File: src/rtl/lsu_pkg.sv
// Shared types for the load/store unit: funct3 encodings, FSM states, captured request.
// Also holds the alignment/legality rule so the FSM and any checker agree on it.
package lsu_pkg;

   localparam logic [2:0] F3_B  = 3'b000;
   localparam logic [2:0] F3_H  = 3'b001;
   localparam logic [2:0] F3_W  = 3'b010;
   localparam logic [2:0] F3_BU = 3'b100;
   localparam logic [2:0] F3_HU = 3'b101;

   typedef enum logic [1:0] {
      IDLE,
      ACCESS,
      WRITE,
      RESP
   } lsu_state_t;

   typedef struct packed {
      logic [2:0]  funct3;
      logic        store;
      logic [31:0] addr;
      logic [31:0] wdata;
   } lsu_req_t;

   // Undefined encodings are folded into the error response alongside misalignment.
   function automatic logic misaligned(input logic [2:0] funct3,
                                       input logic       store,
                                       input logic [1:0] offset);
      logic bad;
      case (funct3)
         F3_B:    bad = 1'b0;
         F3_H:    bad = offset[0];
         F3_W:    bad = (offset != 2'b00);
         F3_BU:   bad = store;
         F3_HU:   bad = store || offset[0];
         default: bad = 1'b1;
      endcase
      return bad;
   endfunction

endpackage

File: src/rtl/lsu_align.sv
// Combinational lane logic: load byte/halfword select with extension, store byte-enable merge.
// Zero latency; no flow control of its own.
module lsu_align
   import lsu_pkg::*;
(
   input  logic [2:0]  funct3,
   input  logic [1:0]  offset,
   input  logic [31:0] rd,
   input  logic [31:0] merge,
   input  logic [31:0] wdata,
   output logic [31:0] load_data,
   output logic [31:0] store_data
);

   logic [7:0]  lane_b;
   logic [15:0] lane_h;
   logic [3:0]  be;
   logic [31:0] wrep;

   always_comb begin
      lane_b     = rd[{offset, 3'b000} +: 8];
      lane_h     = offset[1] ? rd[31:16] : rd[15:0];
      load_data  = rd;
      be         = 4'b1111;
      wrep       = wdata;
      store_data = merge;

      case (funct3)
         F3_B:    load_data = {{24{lane_b[7]}}, lane_b};
         F3_H:    load_data = {{16{lane_h[15]}}, lane_h};
         F3_BU:   load_data = {24'b0, lane_b};
         F3_HU:   load_data = {16'b0, lane_h};
         default: load_data = rd;
      endcase

      // Store data is replicated across lanes so the byte enables alone pick the target.
      case (funct3)
         F3_B: begin
            be   = 4'b0001 << offset;
            wrep = {4{wdata[7:0]}};
         end
         F3_H: begin
            be   = offset[1] ? 4'b1100 : 4'b0011;
            wrep = {2{wdata[15:0]}};
         end
         default: begin
            be   = 4'b1111;
            wrep = wdata;
         end
      endcase

      for (int i = 0; i < 4; i++) begin
         store_data[8*i +: 8] = be[i] ? wrep[8*i +: 8] : merge[8*i +: 8];
      end
   end

endmodule

File: src/rtl/lsu.sv
// Load/store unit FSM driving a word-wide memory; sub-word stores use read-modify-write.
// Latency 2 (load/SW), 3 (SB/SH), 1 (error); req_ready only when idle, no response backpressure.
module lsu
   import lsu_pkg::*;
#(
   parameter int ADDR_WIDTH = 6
) (
   input  logic                  clk,
   input  logic                  reset,
   input  logic                  req_valid,
   output logic                  req_ready,
   input  logic [2:0]            req_funct3,
   input  logic                  req_store,
   input  logic [31:0]           req_addr,
   input  logic [31:0]           req_wdata,
   output logic                  resp_valid,
   output logic [31:0]           resp_rdata,
   output logic                  resp_err,
   output logic                  mem_we,
   output logic [ADDR_WIDTH-1:0] mem_a,
   output logic [31:0]           mem_wd,
   input  logic [31:0]           mem_rd
);

   lsu_state_t  state;
   lsu_req_t    req_q;
   logic [31:0] merge_q;
   logic [31:0] load_data;
   logic [31:0] store_data;
   logic        unused_addr_hi;

   lsu_align u_align (
      .funct3     (req_q.funct3),
      .offset     (req_q.addr[1:0]),
      .rd         (mem_rd),
      .merge      (merge_q),
      .wdata      (req_q.wdata),
      .load_data  (load_data),
      .store_data (store_data)
   );

   // Upper address bits wrap the access within the memory.
   assign unused_addr_hi = ^req_q.addr[31:ADDR_WIDTH+2];
   assign mem_a          = req_q.addr[ADDR_WIDTH+1:2];

   // Gated by reset so a pending RMW write never lands on the reset edge.
   assign mem_we = !reset && ((state == ACCESS && req_q.store && req_q.funct3 == F3_W) ||
                              state == WRITE);
   assign mem_wd = mem_we ? store_data : '0;

   always_ff @(posedge clk) begin
      if (reset) begin
         state      <= IDLE;
         req_ready  <= 1'b1;
         resp_valid <= 1'b0;
         resp_rdata <= '0;
         resp_err   <= 1'b0;
         req_q      <= '0;
         merge_q    <= '0;
      end else begin
         case (state)
            IDLE: begin
               if (req_valid) begin
                  req_q      <= '{funct3: req_funct3, store: req_store,
                                  addr: req_addr, wdata: req_wdata};
                  resp_rdata <= '0;
                  req_ready  <= 1'b0;
                  if (misaligned(req_funct3, req_store, req_addr[1:0])) begin
                     resp_err   <= 1'b1;
                     resp_valid <= 1'b1;
                     state      <= RESP;
                  end else begin
                     resp_err <= 1'b0;
                     state    <= ACCESS;
                  end
               end
            end
            ACCESS: begin
               if (!req_q.store) begin
                  resp_rdata <= load_data;
                  resp_valid <= 1'b1;
                  state      <= RESP;
               end else if (req_q.funct3 == F3_W) begin
                  resp_valid <= 1'b1;
                  state      <= RESP;
               end else begin
                  merge_q <= mem_rd;
                  state   <= WRITE;
               end
            end
            WRITE: begin
               resp_valid <= 1'b1;
               state      <= RESP;
            end
            RESP: begin
               resp_valid <= 1'b0;
               req_ready  <= 1'b1;
               state      <= IDLE;
            end
            default: state <= IDLE;
         endcase
      end
   end

endmodule

File: config.mk
export PLATFORM = asap7
export DESIGN_NAME = lsu
export DESIGN_NICKNAME = d
export VERILOG_FILES = /design/src/rtl/lsu_pkg.sv /design/src/rtl/lsu_align.sv /design/src/rtl/lsu.sv
export SDC_FILE = /design/constraint.sdc
export NUM_CORES = 1
export LEC_CHECK = 0
export BUFFER_PORTS_ARGS = -buffer_cell BUFx2_ASAP7_75t_R
export CELL_PAD_IN_SITES_DETAIL_PLACEMENT = 1
export CELL_PAD_IN_SITES_GLOBAL_PLACEMENT = 1
export CORE_MARGIN = 3
export CORE_UTILIZATION = 43
export CORNER = WC
export CTS_CLUSTER_SIZE = 10
export DETAILED_ROUTE_END_ITERATION = 8
export PLACE_DENSITY = 0.89
export SLEW_MARGIN = 5
export SYNTH_ARGS = -nofsm -noshare
export SYNTH_HDL_FRONTEND = slang
export SYNTH_HIERARCHICAL = 1
export SYNTH_MINIMUM_KEEP_SIZE = 0
export SYNTH_SLANG_ARGS = --single-unit
File: constraint.sdc
# times in ps, capacitances in fF
create_clock -name clk -period 540 [get_ports clk]
set_clock_uncertainty 20 [all_clocks]
set_input_delay 54 -clock clk [delete_from_list [all_inputs] [get_ports clk]]
set_output_delay 54 -clock clk [all_outputs]
set_load 1 [all_outputs]
==> results of run 1 <==
==> cells in the final DEF (no fill, tap or decap), types with 3 or more instances in the layout <==
cell	n
INVx3	5
AO21x1	77
AND3x1	23
AND2x2	97
OA22x2	14
AO21x2	4
OR2x2	47
BUFx3	13
BUFx10	19
NOR2x1	3
OA21x2	4
AO221x1	13
BUFx12f	5
OAI22x1	32
AND2x4	17
BUFx4f	5
INVx2	6
OR3x1	37
BUFx2	221
BUFx6f	37
DFFHQNx1	112
INVx1	141
OA211x2	78
==> through the flow <==
step                      utilization (%)  setup WS, ps
after global placement               44.0          21.0
after CTS                            49.4         -31.3
after global routing                 51.5         -55.0
final                                51.5         -32.8
after floorplan                         -          83.5
after detailed placement             44.0          12.2
==> tightest hold or removal path, delay by kind of cell <==
| kind | cells | cell delay [ps] |
|---|---|---|
| AO/OA/AOI/OAI | 1 | 33 |
| AND/OR/NAND/NOR | 1 | 27 |
| buffers and inverters | 1 | 31 |
==> worst min path at each step <==
stage | start | endpoint | slack, ps | depth (start not counted)
after floorplan | reset | resp_valid | 66 | 2
after CTS | mem_rd[16] | merge_q[16] | 0.08 | 3
after global placement | resp_valid | resp_valid | 72 | 1
after global routing | mem_rd[23] | merge_q[23] | 4 | 3
after detailed placement | resp_valid | resp_valid | 73 | 1
final | mem_rd[23] | merge_q[23] | 9 | 3
==> logic make-up after synthesis <==
kind of cell           count (synthesis)
AOI/OAI and AO/OA                    230
buffers and inverters                292
DFF                                  113
and+or+nand+nor                      238
==> what timing repair did <==
| item | CTS | global route |
|---|---|---|
| setup buffers | 11 | 9 |
| hold endpoints to repair | 79 | 2 |
| endpoints found under the setup margin | 33 | 50 |
| hold buffers | 77 | 2 |
| resized for setup | 27 | 94 |
| pin swaps | 5 | 4 |
| gates cloned | 1 | 5 |
==> flip-flops by register name (all words and copies together) (netlist names) <==
register,cells
mem_a,6
merge_q,32
req_q,38
req_ready,1
resp_err,1
resp_rdata,32
resp_valid,1
state,2
==> layout make-up <==
class	count	area, sq um
multi-input cells	469	49.4
fillers	1647	114
clock inverters	2	0.146
repair buffers	273	23.8
clock buffers	29	4.86
well taps	112	3.27
inverters	151	6.84
flip-flops and latches	113	33.0
==> power by group through the flow <==
stage          logic (mW)  registers (mW)  clock network (mW)
2_1_floorplan       0.176           0.235                   0
3_3_place_gp        0.172           0.236                   0
3_5_place_dp        0.175           0.237                   0
4_1_cts             0.191           0.231               0.221
5_1_grt             0.214           0.232               0.228
6_report            0.204           0.231               0.219
==> metal layers <==
layer	routed length, um	GRT usage [%]	up-vias
M1	-	-	3105
M2	1020	15.1	4343
M3	1440	14.4	581
M4	399	3.52	119
M5	206	3.46	0
M6	0	0	0
M7	0	0	-
==> impl_metrics.csv, run 1 <==
group,metric,value,unit
setup_path,cp.depth,8,
setup_path,critPathLaunchType,"flip-flop",
timing,fin_ws,-32.8,ps
timing,fin_crit,573,ps
timing,tns,-917,ps
place,routabilityCongestion,0.568,
timing,fmax,1750,MHz
timing,finalHoldViolCount,0,
synthesis,synth_warnings,33,
setup_path,cpPeakStageDelay,89,ps
detailed_routing,post-route-drc-count,0,
synthesis,yosys.area_share.simple,20.3,%
synthesis,synth_top_flop_cell,"DFFHQNx1",
timing,min_period_over_period,106,%
clocking,numCtsBuffers,17,
floorplanning,ios,177,
floorplanning,fp.coreArea,235,sq um
hold_path,hold_path.class,"in2reg",
timing,setup-violations-final,33,
clocking,cts_root_buffer,"BUFx4",
synthesis,syn_inst,873,
setup_path,critPathLaunch,"req_q[67]",
cells_and_area,diodes,0,
timing,worst_slew_pin_slew,228,ps
setup_path,arrival,499,ps
synthesis,syn-num-nets,976,
detailed_routing,wire_per_inst,2.67,um
pwr,p_leak,1860,nW
synthesis,synth_comb_area_leader,"compound AO/OA/AOI/OAI gates",
synthesis,synth_xor_area_share,0,%
pwr,combPwrFrac,31.2,%
place,hpwlAfterDp,2200,um
detailed_routing,ant_nets,0,
pwr,power,654,uW
floorplanning,die_h,21.6,um
clocking,cts_tree,"built",
synthesis,synthAdderAreaFrac,0,%
detailed_routing,drt_first_pass_iters,4,
setup_path,cpLargestDelayFamily,"buffers and inverters",
setup_path,worst_r2r_endpoint,"resp_rdata[15]",
synthesis,syn_area,105,sq um
setup_path,r2r_start,"req_q[66]",
global_routing,grt_pass1_wl,4300,um
clocking,cts_sinks,113,
synthesis,yosysSeqAreaShare,31.5,%
setup_path,critPathSlowestCell,"DFFHQNx1",
cells_and_area,drive_above_1_share,56.8,%
setup_path,critPathCaptureType,"output port",
setup_path,crit_type,"reg2out",
timing,max_slew_margin,28.9,%
setup_path,crit_buf_inv,5,
cells_and_area,nets,1128,
pwr,power_frac_seq,35.3,%
pwr,worst_ir_drop_vdd,1.93,mV
pwr,p_switching,189,uW
floorplanning,fp-row-count,56,
synthesis,synth_top_area_share,31.5,%
pwr,p_per_area,5390,mW/mm^2
global_routing,grtUsageTotal,7.45,%
synthesis,yosysMostFrequentCell,"INVx1",
pwr,pwr-share-clk,33.5,%
detailed_routing,drtIter0Drc,201,
floorplanning,die_x,21.6,um
floorplanning,dieArea,466,sq um
setup_path,cp_max_fo,8,
synthesis,ys_seq_elements,113,
global_routing,grt_max_degree,66,
clocking,cts_max_level,4,
synthesis,synthTopCellsByArea,"DFFHQNx1 32%, BUFx6f 11%, AND2x2 9.5%",
detailed_routing,totalWireLength,3070,um
setup_path,reg2regPathDepth,10,
setup_path,cp-endpoint,"mem_wd[17]",
synthesis,synth_area_leader_cell,"DFFHQNx1",
pwr,sw_frac_of_total,28.9,%
outcome,violations,"setup timing",
setup_path,cp.required,466,ps
timing,drv_slew,0,
timing,whs,8.55,ps
cells_and_area,fin_area,121,sq um
cells_and_area,area_growth,16.0,%
clocking,clk_path_buf_depth,2,
setup_path,path_cells,"INVx3 > BUFx6f > OR5x1 > AOI21x1 > BUFx6f > BUFx12f > AND2x2 > BUFx3",
clocking,clk_transition_reported_paths,21,ps
place,dp_cells,1013,
outcome,status,"finished with violations",
floorplanning,start_util,44.4,%
cells_and_area,layout.cells.non_filler,1149,
setup_path,r2r_setup_slack,11,ps
synthesis,synthTopCellsByCount,"148 x INVx1, 114 x AND2x2, 113 x DFFHQNx1",
setup_path,cpMostUsedCell,"BUFx6f",
detailed_routing,viasPerCell,7.09,
synthesis,async_reset_ff_share,0,%
place,placed_area,104,sq um
clocking,clkLatencyLatePin,123,ps
synthesis,synth_compound_area_share,25.4,%
global_routing,grt_pass1_vias,7668,
detailed_routing,vias,8148,
synthesis,syn-mean-instance-area,0.120,sq um
timing,rsz0062_at_grt,"true",
place,port_buffers,152,
run,cap_violations,0,
global_routing,grt_overflow_total,0,
pwr,p_int,463,uW
synthesis,ys_types,37,
Power figures use the tool's default switching activity.
==> inputs of run 2 (changes only) <==
--- a/config.mk
+++ b/config.mk
@@ -8,6 +8,7 @@
 export BUFFER_PORTS_ARGS = -buffer_cell BUFx2_ASAP7_75t_R
 export CELL_PAD_IN_SITES_DETAIL_PLACEMENT = 1
 export CELL_PAD_IN_SITES_GLOBAL_PLACEMENT = 1
+export CORE_ASPECT_RATIO = 1.2
 export CORE_MARGIN = 3
 export CORE_UTILIZATION = 43
 export CORNER = WC
==> run 2 against run 1 <==
  * The run still ends with setup timing unresolved
  * Setup slack worse by 12 ps
  * Power up 8.5%
  * Worst hold slack worse by 1.5 ps
  * Sequential power about the same
  * Global-route usage up 0.18 points
  * Critical endpoint is now mem_wd[12]
  * Largest power group is now clock
  * Highest routed layer unchanged
==> impl_metrics.csv, run 2 (synthesis results as in run 1) <==
group,metric,value,unit
setup_path,crit_type,"reg2out",
global_routing,grt_pass1_wl,4450,um
outcome,status,"finished with violations",
pwr,sw_frac_of_total,27.0,%
timing,finalHoldViolCount,0,
place,routabilityCongestion,0.594,
clocking,clk_path_buf_depth,2,
pwr,combPwrFrac,28.4,%
cells_and_area,seqCellArea,33.0,sq um
clocking,cts_max_level,4,
detailed_routing,drt_first_pass_iters,5,
timing,fmax,1710,MHz
pwr,p_switching,191,uW
setup_path,cpMostUsedCell,"AND2x2",
timing,min_period_over_period,108,%
timing,fin_crit,585,ps
setup_path,cp.required,466,ps
global_routing,grtUsageTotal,7.63,%
global_routing,grt_max_degree,59,
place,placed_area,104,sq um
detailed_routing,totalWireLength,3010,um
cells_and_area,drive_above_1_share,56.7,%
detailed_routing,wire_per_inst,2.59,um
setup_path,critPathCaptureType,"output port",
clocking,clk_transition_reported_paths,22,ps
clocking,cts_tree,"built",
detailed_routing,viasPerCell,6.96,
setup_path,path_cells,"INVx3 > NOR2x2 > BUFx12f > OA21x2 > AND2x2 > AO21x1 > AND2x2 > BUFx3",
detailed_routing,vias,8084,
setup_path,cpPeakStageDelay,94,ps
pwr,worst_ir_drop_vdd,2.51,mV
pwr,p_int,516,uW
setup_path,critPathLaunchType,"flip-flop",
place,dp_slack,36.1,ps
timing,worst_slew_pin_slew,222,ps
pwr,p_per_area,5880,mW/mm^2
pwr,p_leak,1760,nW
timing,drv_slew,0,
cells_and_area,layout.cells.non_filler,1161,
clocking,cts_root_buffer,"BUFx4",
cells_and_area,largest_register_ffs,38,
floorplanning,fp.coreArea,238,sq um
hold_path,holdCritStartpoint,"mem_rd[23]",
hold_path,hold_path.class,"in2reg",
cells_and_area,multi_input_area,49.1,sq um
setup_path,critPathSlowestCell,"DFFHQNx1",
global_routing,grt_pass1_vias,7898,
floorplanning,die_x,20.2,um
cells_and_area,final_cell_mix,"233 x BUFx2, 143 x INVx1, 112 x DFFHQNx1",
clocking,cts_sinks,113,
timing,rsz0062_at_grt,"true",
pwr,power_frac_seq,32.5,%
place,dp_cells,1027,
outcome,violations,"setup timing",
cells_and_area,fin_util,50.7,%
floorplanning,start_util,44.0,%
floorplanning,dieArea,467,sq um
floorplanning,ios,177,
cells_and_area,fin_area,121,sq um
global_routing,grt_overflow_total,0,
setup_path,arrival,511,ps
pwr,pwr-share-clk,39.2,%
detailed_routing,drtIter0Drc,227,
detailed_routing,ant_nets,0,
setup_path,r2r_start,"req_q[65]",
detailed_routing,post-route-drc-count,0,
clocking,clkLatencyLatePin,125,ps
place,hpwlAfterDp,2160,um
setup_path,cp_max_fo,8,
floorplanning,fp-row-count,62,
cells_and_area,layout_commonest_cell,"BUFx2",
setup_path,critPathLaunch,"req_q[67]",
floorplanning,die_h,23.1,um
run,cap_violations,0,
cells_and_area,n_fill_cell,1683,
cells_and_area,nets,1128,
cells_and_area,diodes,0,
cells_and_area,reg_top3,"req_q (38), merge_q (32), resp_rdata (32)",
timing,max_slew_margin,30.8,%
cells_and_area,area_growth,15.4,%
timing,fin_ws,-45.1,ps
cells_and_area,regMostFlops,"req_q",
place,port_buffers,152,
timing,setup-violations-final,33,
clocking,numCtsBuffers,17,
-- run 2: cell types whose count changed in the layout (fill, tap and decap cells not counted), sizes merged --
cell / previous run / this run
AO21: 81 / 82
BUF: 302 / 301
-- run 2: final cells by class --
type / count / share of cell area [%]
Multi-Input combinational cell: 470 / 40.7
Clock buffer: 29 / 5.27
Timing Repair Buffer: 272 / 18.0
Tap cell: 124 / 3.00
Clock inverter: 2 / 0.121
Sequential cell: 113 / 27.3
Inverter: 151 / 5.64
-- run 2: per-stage QoR --
step                      power (mW)  hold slack, ps  setup TNS, ps
after floorplan                0.411            66.3              0
after global placement         0.409            70.9              0
after detailed placement       0.411            73.6              0
after CTS                      0.708           0.240           -961
after global routing           0.730           0.361          -1876
final                          0.710            7.06          -1255
-- run 2: final timing paths --
path         slack, ps  cells after the start              to
max                -45                      8      mem_wd[12]
min                  7                      5  resp_rdata[23]
max reg2reg         27                     11  resp_rdata[15]
min reg2reg         73                      1      resp_valid
-- run 2: critical path: cells and delay by family (launching register included) --
kind	cells	cell delay, ps
and+or+nand+nor	3	114
DFF	1	94
AOI/OAI and AO/OA	2	73
buffers and inverters	3	101
-- run 2: repair_timing --
| action | 4_1_cts | 5_1_grt |
|---|---|---|
| endpoints found under the setup margin | 33 | 33 |
| resized for setup | 55 | 15 |
| hold buffers | 79 | 0 |
| gates cloned | 4 | 0 |
| hold endpoints to repair | 93 | 0 |
| pin swaps | 13 | 8 |
| setup buffers | 17 | 3 |
-- run 2: routing by layer --
| layer | vias up | track usage, % | wire, um | share of wire, % |
|---|---|---|---|---|
| M5 | 0 | 4.09 | 240 | 8.0 |
| M4 | 126 | 3.89 | 376 | 12 |
| M6 | 0 | 0 | 0 | 0 |
| M3 | 564 | 14.3 | 1340 | 44 |
| M1 | 3106 | - | - | - |
| M2 | 4288 | 15.2 | 1060 | 35 |
| M7 | - | 0 | 0 | 0 |
-- run 2: power by group through the flow --
stage / registers [mW] / logic, mW / clock network [mW]
after floorplan: 0.235 / 0.176 / 0
after global placement: 0.236 / 0.172 / 0
after detailed placement: 0.237 / 0.174 / 0
after CTS: 0.230 / 0.198 / 0.280
after global routing: 0.231 / 0.212 / 0.287
final: 0.230 / 0.201 / 0.278
==> inputs of run 3 (changes only) <==
--- a/config.mk
+++ b/config.mk
@@ -5,6 +5,7 @@
 export SDC_FILE = /design/constraint.sdc
 export NUM_CORES = 1
 export LEC_CHECK = 0
+export ABC_AREA = 1
 export BUFFER_PORTS_ARGS = -buffer_cell BUFx2_ASAP7_75t_R
 export CELL_PAD_IN_SITES_DETAIL_PLACEMENT = 1
 export CELL_PAD_IN_SITES_GLOBAL_PLACEMENT = 1
@@ -14,7 +15,7 @@
 export CORNER = WC
 export CTS_CLUSTER_SIZE = 10
 export DETAILED_ROUTE_END_ITERATION = 8
-export PLACE_DENSITY = 0.89
+export PLACE_DENSITY = 0.9
 export SLEW_MARGIN = 5
 export SYNTH_ARGS = -nofsm -noshare
 export SYNTH_HDL_FRONTEND = slang
==> run 3 against run 2 <==
  * The flow still finishes with violations (setup timing)
  * Critical path depth increased by 1
  * Design area increased by 18%
  * Register-to-register slack got worse by 23 ps
  * Die area decreased by 0.18%
  * Fmax increased by 2.5%
  * Flip-flop and latch count unchanged
  * Combinational power increased by 39%
==> impl_metrics.csv, run 3 <==
group,metric,value,unit
detailed_routing,m2_length,1290,um
setup_path,critPathLaunch,"req_q[65]",
cells_and_area,nets,1368,
synthesis,syn-mean-instance-area,0.116,sq um
global_routing,grt_pass1_vias,9448,
setup_path,critPathSlowestCell,"DFFHQNx1",
run,cap_violations,0,
clocking,clkLatencyLatePin,124,ps
timing,drv_slew,0,
synthesis,syn_area,104,sq um
setup_path,cp_max_fo,7,
clocking,clk_transition_reported_paths,22,ps
synthesis,yosysMostFrequentCell,"INVx1",
detailed_routing,viasPerCell,7.02,
cells_and_area,largest_register_ffs,38,
detailed_routing,totalWireLength,4040,um
detailed_routing,vias,9849,
synthesis,synth_top_flop_cell,"DFFHQNx1",
detailed_routing,ant_nets,0,
setup_path,cpPeakStageDelay,93,ps
floorplanning,fp.coreArea,237,sq um
setup_path,path_cells,"INVx2 > INVx4 > NAND2x2 > AO21x2 > BUFx6f > NOR2x1 > AO21x1 > AND2x4 > BUFx2",
synthesis,syn-num-nets,1003,
synthesis,ys_seq_elements,113,
place,dp_cells,1134,
detailed_routing,wire_per_inst,2.88,um
hold_path,holdCritStartpoint,"mem_rd[4]",
clocking,cts_max_level,4,
synthesis,synth_warnings,33,
cells_and_area,layout_commonest_cell,"BUFx2",
floorplanning,dieArea,466,sq um
pwr,worst_ir_drop_vdd,2.40,mV
timing,whs,6.06,ps
cells_and_area,layout.cells.non_filler,1402,
setup_path,r2r_start,"req_q[65]",
setup_path,crit_buf_inv,4,
global_routing,grt_max_degree,66,
cells_and_area,regMostFlops,"req_q",
setup_path,critPathCaptureType,"output port",
detailed_routing,drt_first_pass_iters,4,
cells_and_area,drive_above_1_share,50.3,%
clocking,cts_root_buffer,"BUFx4",
timing,fin_ws,-30.8,ps
cells_and_area,diodes,0,
setup_path,cp.required,466,ps
place,dp_slack,10.4,ps
pwr,power,798,uW
cells_and_area,final_cell_mix,"356 x BUFx2, 145 x INVx1, 124 x NAND2x1",
timing,max_slew_margin,11.2,%
global_routing,grt_use_m2,17.9,%
timing,fin_crit,571,ps
global_routing,grt_pass1_wl,5590,um
floorplanning,fp-row-count,62,
pwr,power_frac_seq,28.6,%
floorplanning,die_h,23.1,um
pwr,p_per_area,5610,mW/mm^2
pwr,p_int,541,uW
global_routing,grtUsageTotal,9.60,%
cells_and_area,reg_top3,"req_q (38), merge_q (32), resp_rdata (32)",
synthesis,synthTopCellsByCount,"153 x INVx1, 132 x NAND2x1, 113 x DFFHQNx1",
timing,worst_slew_pin_slew,284,ps
hold_path,hold_path.class,"in2reg",
cells_and_area,n_fill_cell,1821,
synthesis,syn_inst,900,
setup_path,arrival,497,ps
synthesis,yosysSeqAreaShare,31.6,%
global_routing,busiest_layer,"M3",
place,placed_area,115,sq um
timing,rsz0062_at_grt,"true",
place,hpwlAfterDp,2260,um
cells_and_area,area_growth,36.5,%
place,routabilityCongestion,0.592,
global_routing,grt_overflow_total,0,
clocking,numCtsBuffers,17,
synthesis,async_reset_ff_share,0,%
global_routing,m3_usage,21.3,%
floorplanning,die_x,20.2,um
clocking,cts_sinks,113,
pwr,sw_frac_of_total,31.9,%
detailed_routing,dr_wl_m3,2160,um
synthesis,synth_area_leader_cell,"DFFHQNx1",
timing,setup-violations-final,32,
outcome,status,"finished with violations",
setup_path,cpLargestDelayFamily,"buffers and inverters",
place,port_buffers,152,
synthesis,synth_top_area_share,31.6,%
setup_path,crit_type,"reg2out",
timing,min_period_over_period,106,%
synthesis,ys_types,26,
cells_and_area,fin_area,142,sq um
floorplanning,start_util,44.0,%
pwr,pwr-share-clk,36.3,%
setup_path,critPathLaunchType,"flip-flop",
floorplanning,ios,177,
timing,finalHoldViolCount,0,
synthesis,synthTopCellsByArea,"DFFHQNx1 32%, AOI21x1 12%, NAND2x1 11%",
detailed_routing,wl_m4,396,um
outcome,violations,"setup timing",
pwr,p_switching,254,uW
global_routing,grt_use_m4,3.80,%
detailed_routing,drtIter0Drc,165,
timing,fmax,1750,MHz
clocking,cts_tree,"built",
pwr,p_leak,1980,nW
detailed_routing,post-route-drc-count,0,
cells_and_area,fin_util,60.1,%
pwr,combPwrFrac,35.1,%
cells_and_area,seqCellArea,33.0,sq um
timing,tns,-673,ps
cells_and_area,multi_input_area,58.7,sq um
clocking,clk_path_buf_depth,2,
run 3: path summary, 6_finish.rpt:
path,end,slack [ps],depth (start not counted)
max,mem_wd[23],-31,9
min,resp_rdata[4],6,6
max reg2reg,resp_rdata[6],4,11
min reg2reg,merge_q[1],80,2
run 3: per-layer routing:
metal | up-vias | share of wire (%)
M6 | 0 | 0
M7 | - | 0
M3 | 706 | 53
M4 | 130 | 9.8
M2 | 5439 | 32
M1 | 3572 | -
M5 | 2 | 4.8
run 3: cell families after synthesis:
family          synth area share, %
compound gates                 32.0
buf+inv                        12.7
flops                          31.6
simple gates                   23.7
run 3: cell type report:
| cell class | count | area share (%) |
|---|---|---|
| clock buffers | 26 | 4.31 |
| clock inverters | 6 | 0.348 |
| inverters | 156 | 4.97 |
| multi-input cells | 563 | 41.3 |
| flip-flops and latches | 113 | 23.2 |
| well taps | 124 | 2.54 |
| repair buffers | 414 | 23.4 |
run 3: power by group through the flow:
stage                     Clock [mW]  Combinational (mW)  Sequential (mW)
after floorplan                    0               0.183            0.234
after CTS                      0.286               0.259            0.228
after detailed placement           0               0.217            0.234
after global placement             0               0.214            0.234
final                          0.289               0.280            0.229
after global routing           0.297               0.289            0.229
run 3: timing repair:
item | in CTS | in global routing
hold buffers | 196 | 3
gates resized for setup | 74 | 28
pin swaps | 14 | 1
setup buffers | 22 | 8
gates cloned | 5 | 2
setup endpoints to repair | 33 | 33
endpoints found under the hold margin | 112 | 3
run 3: tightest hold or removal path, stage by stage:
cell and delay [ps]:
BUFx2 24, BUFx2 28, INVx1 14, AOI22x1 15, NAND2x1 20, AOI21x1 16
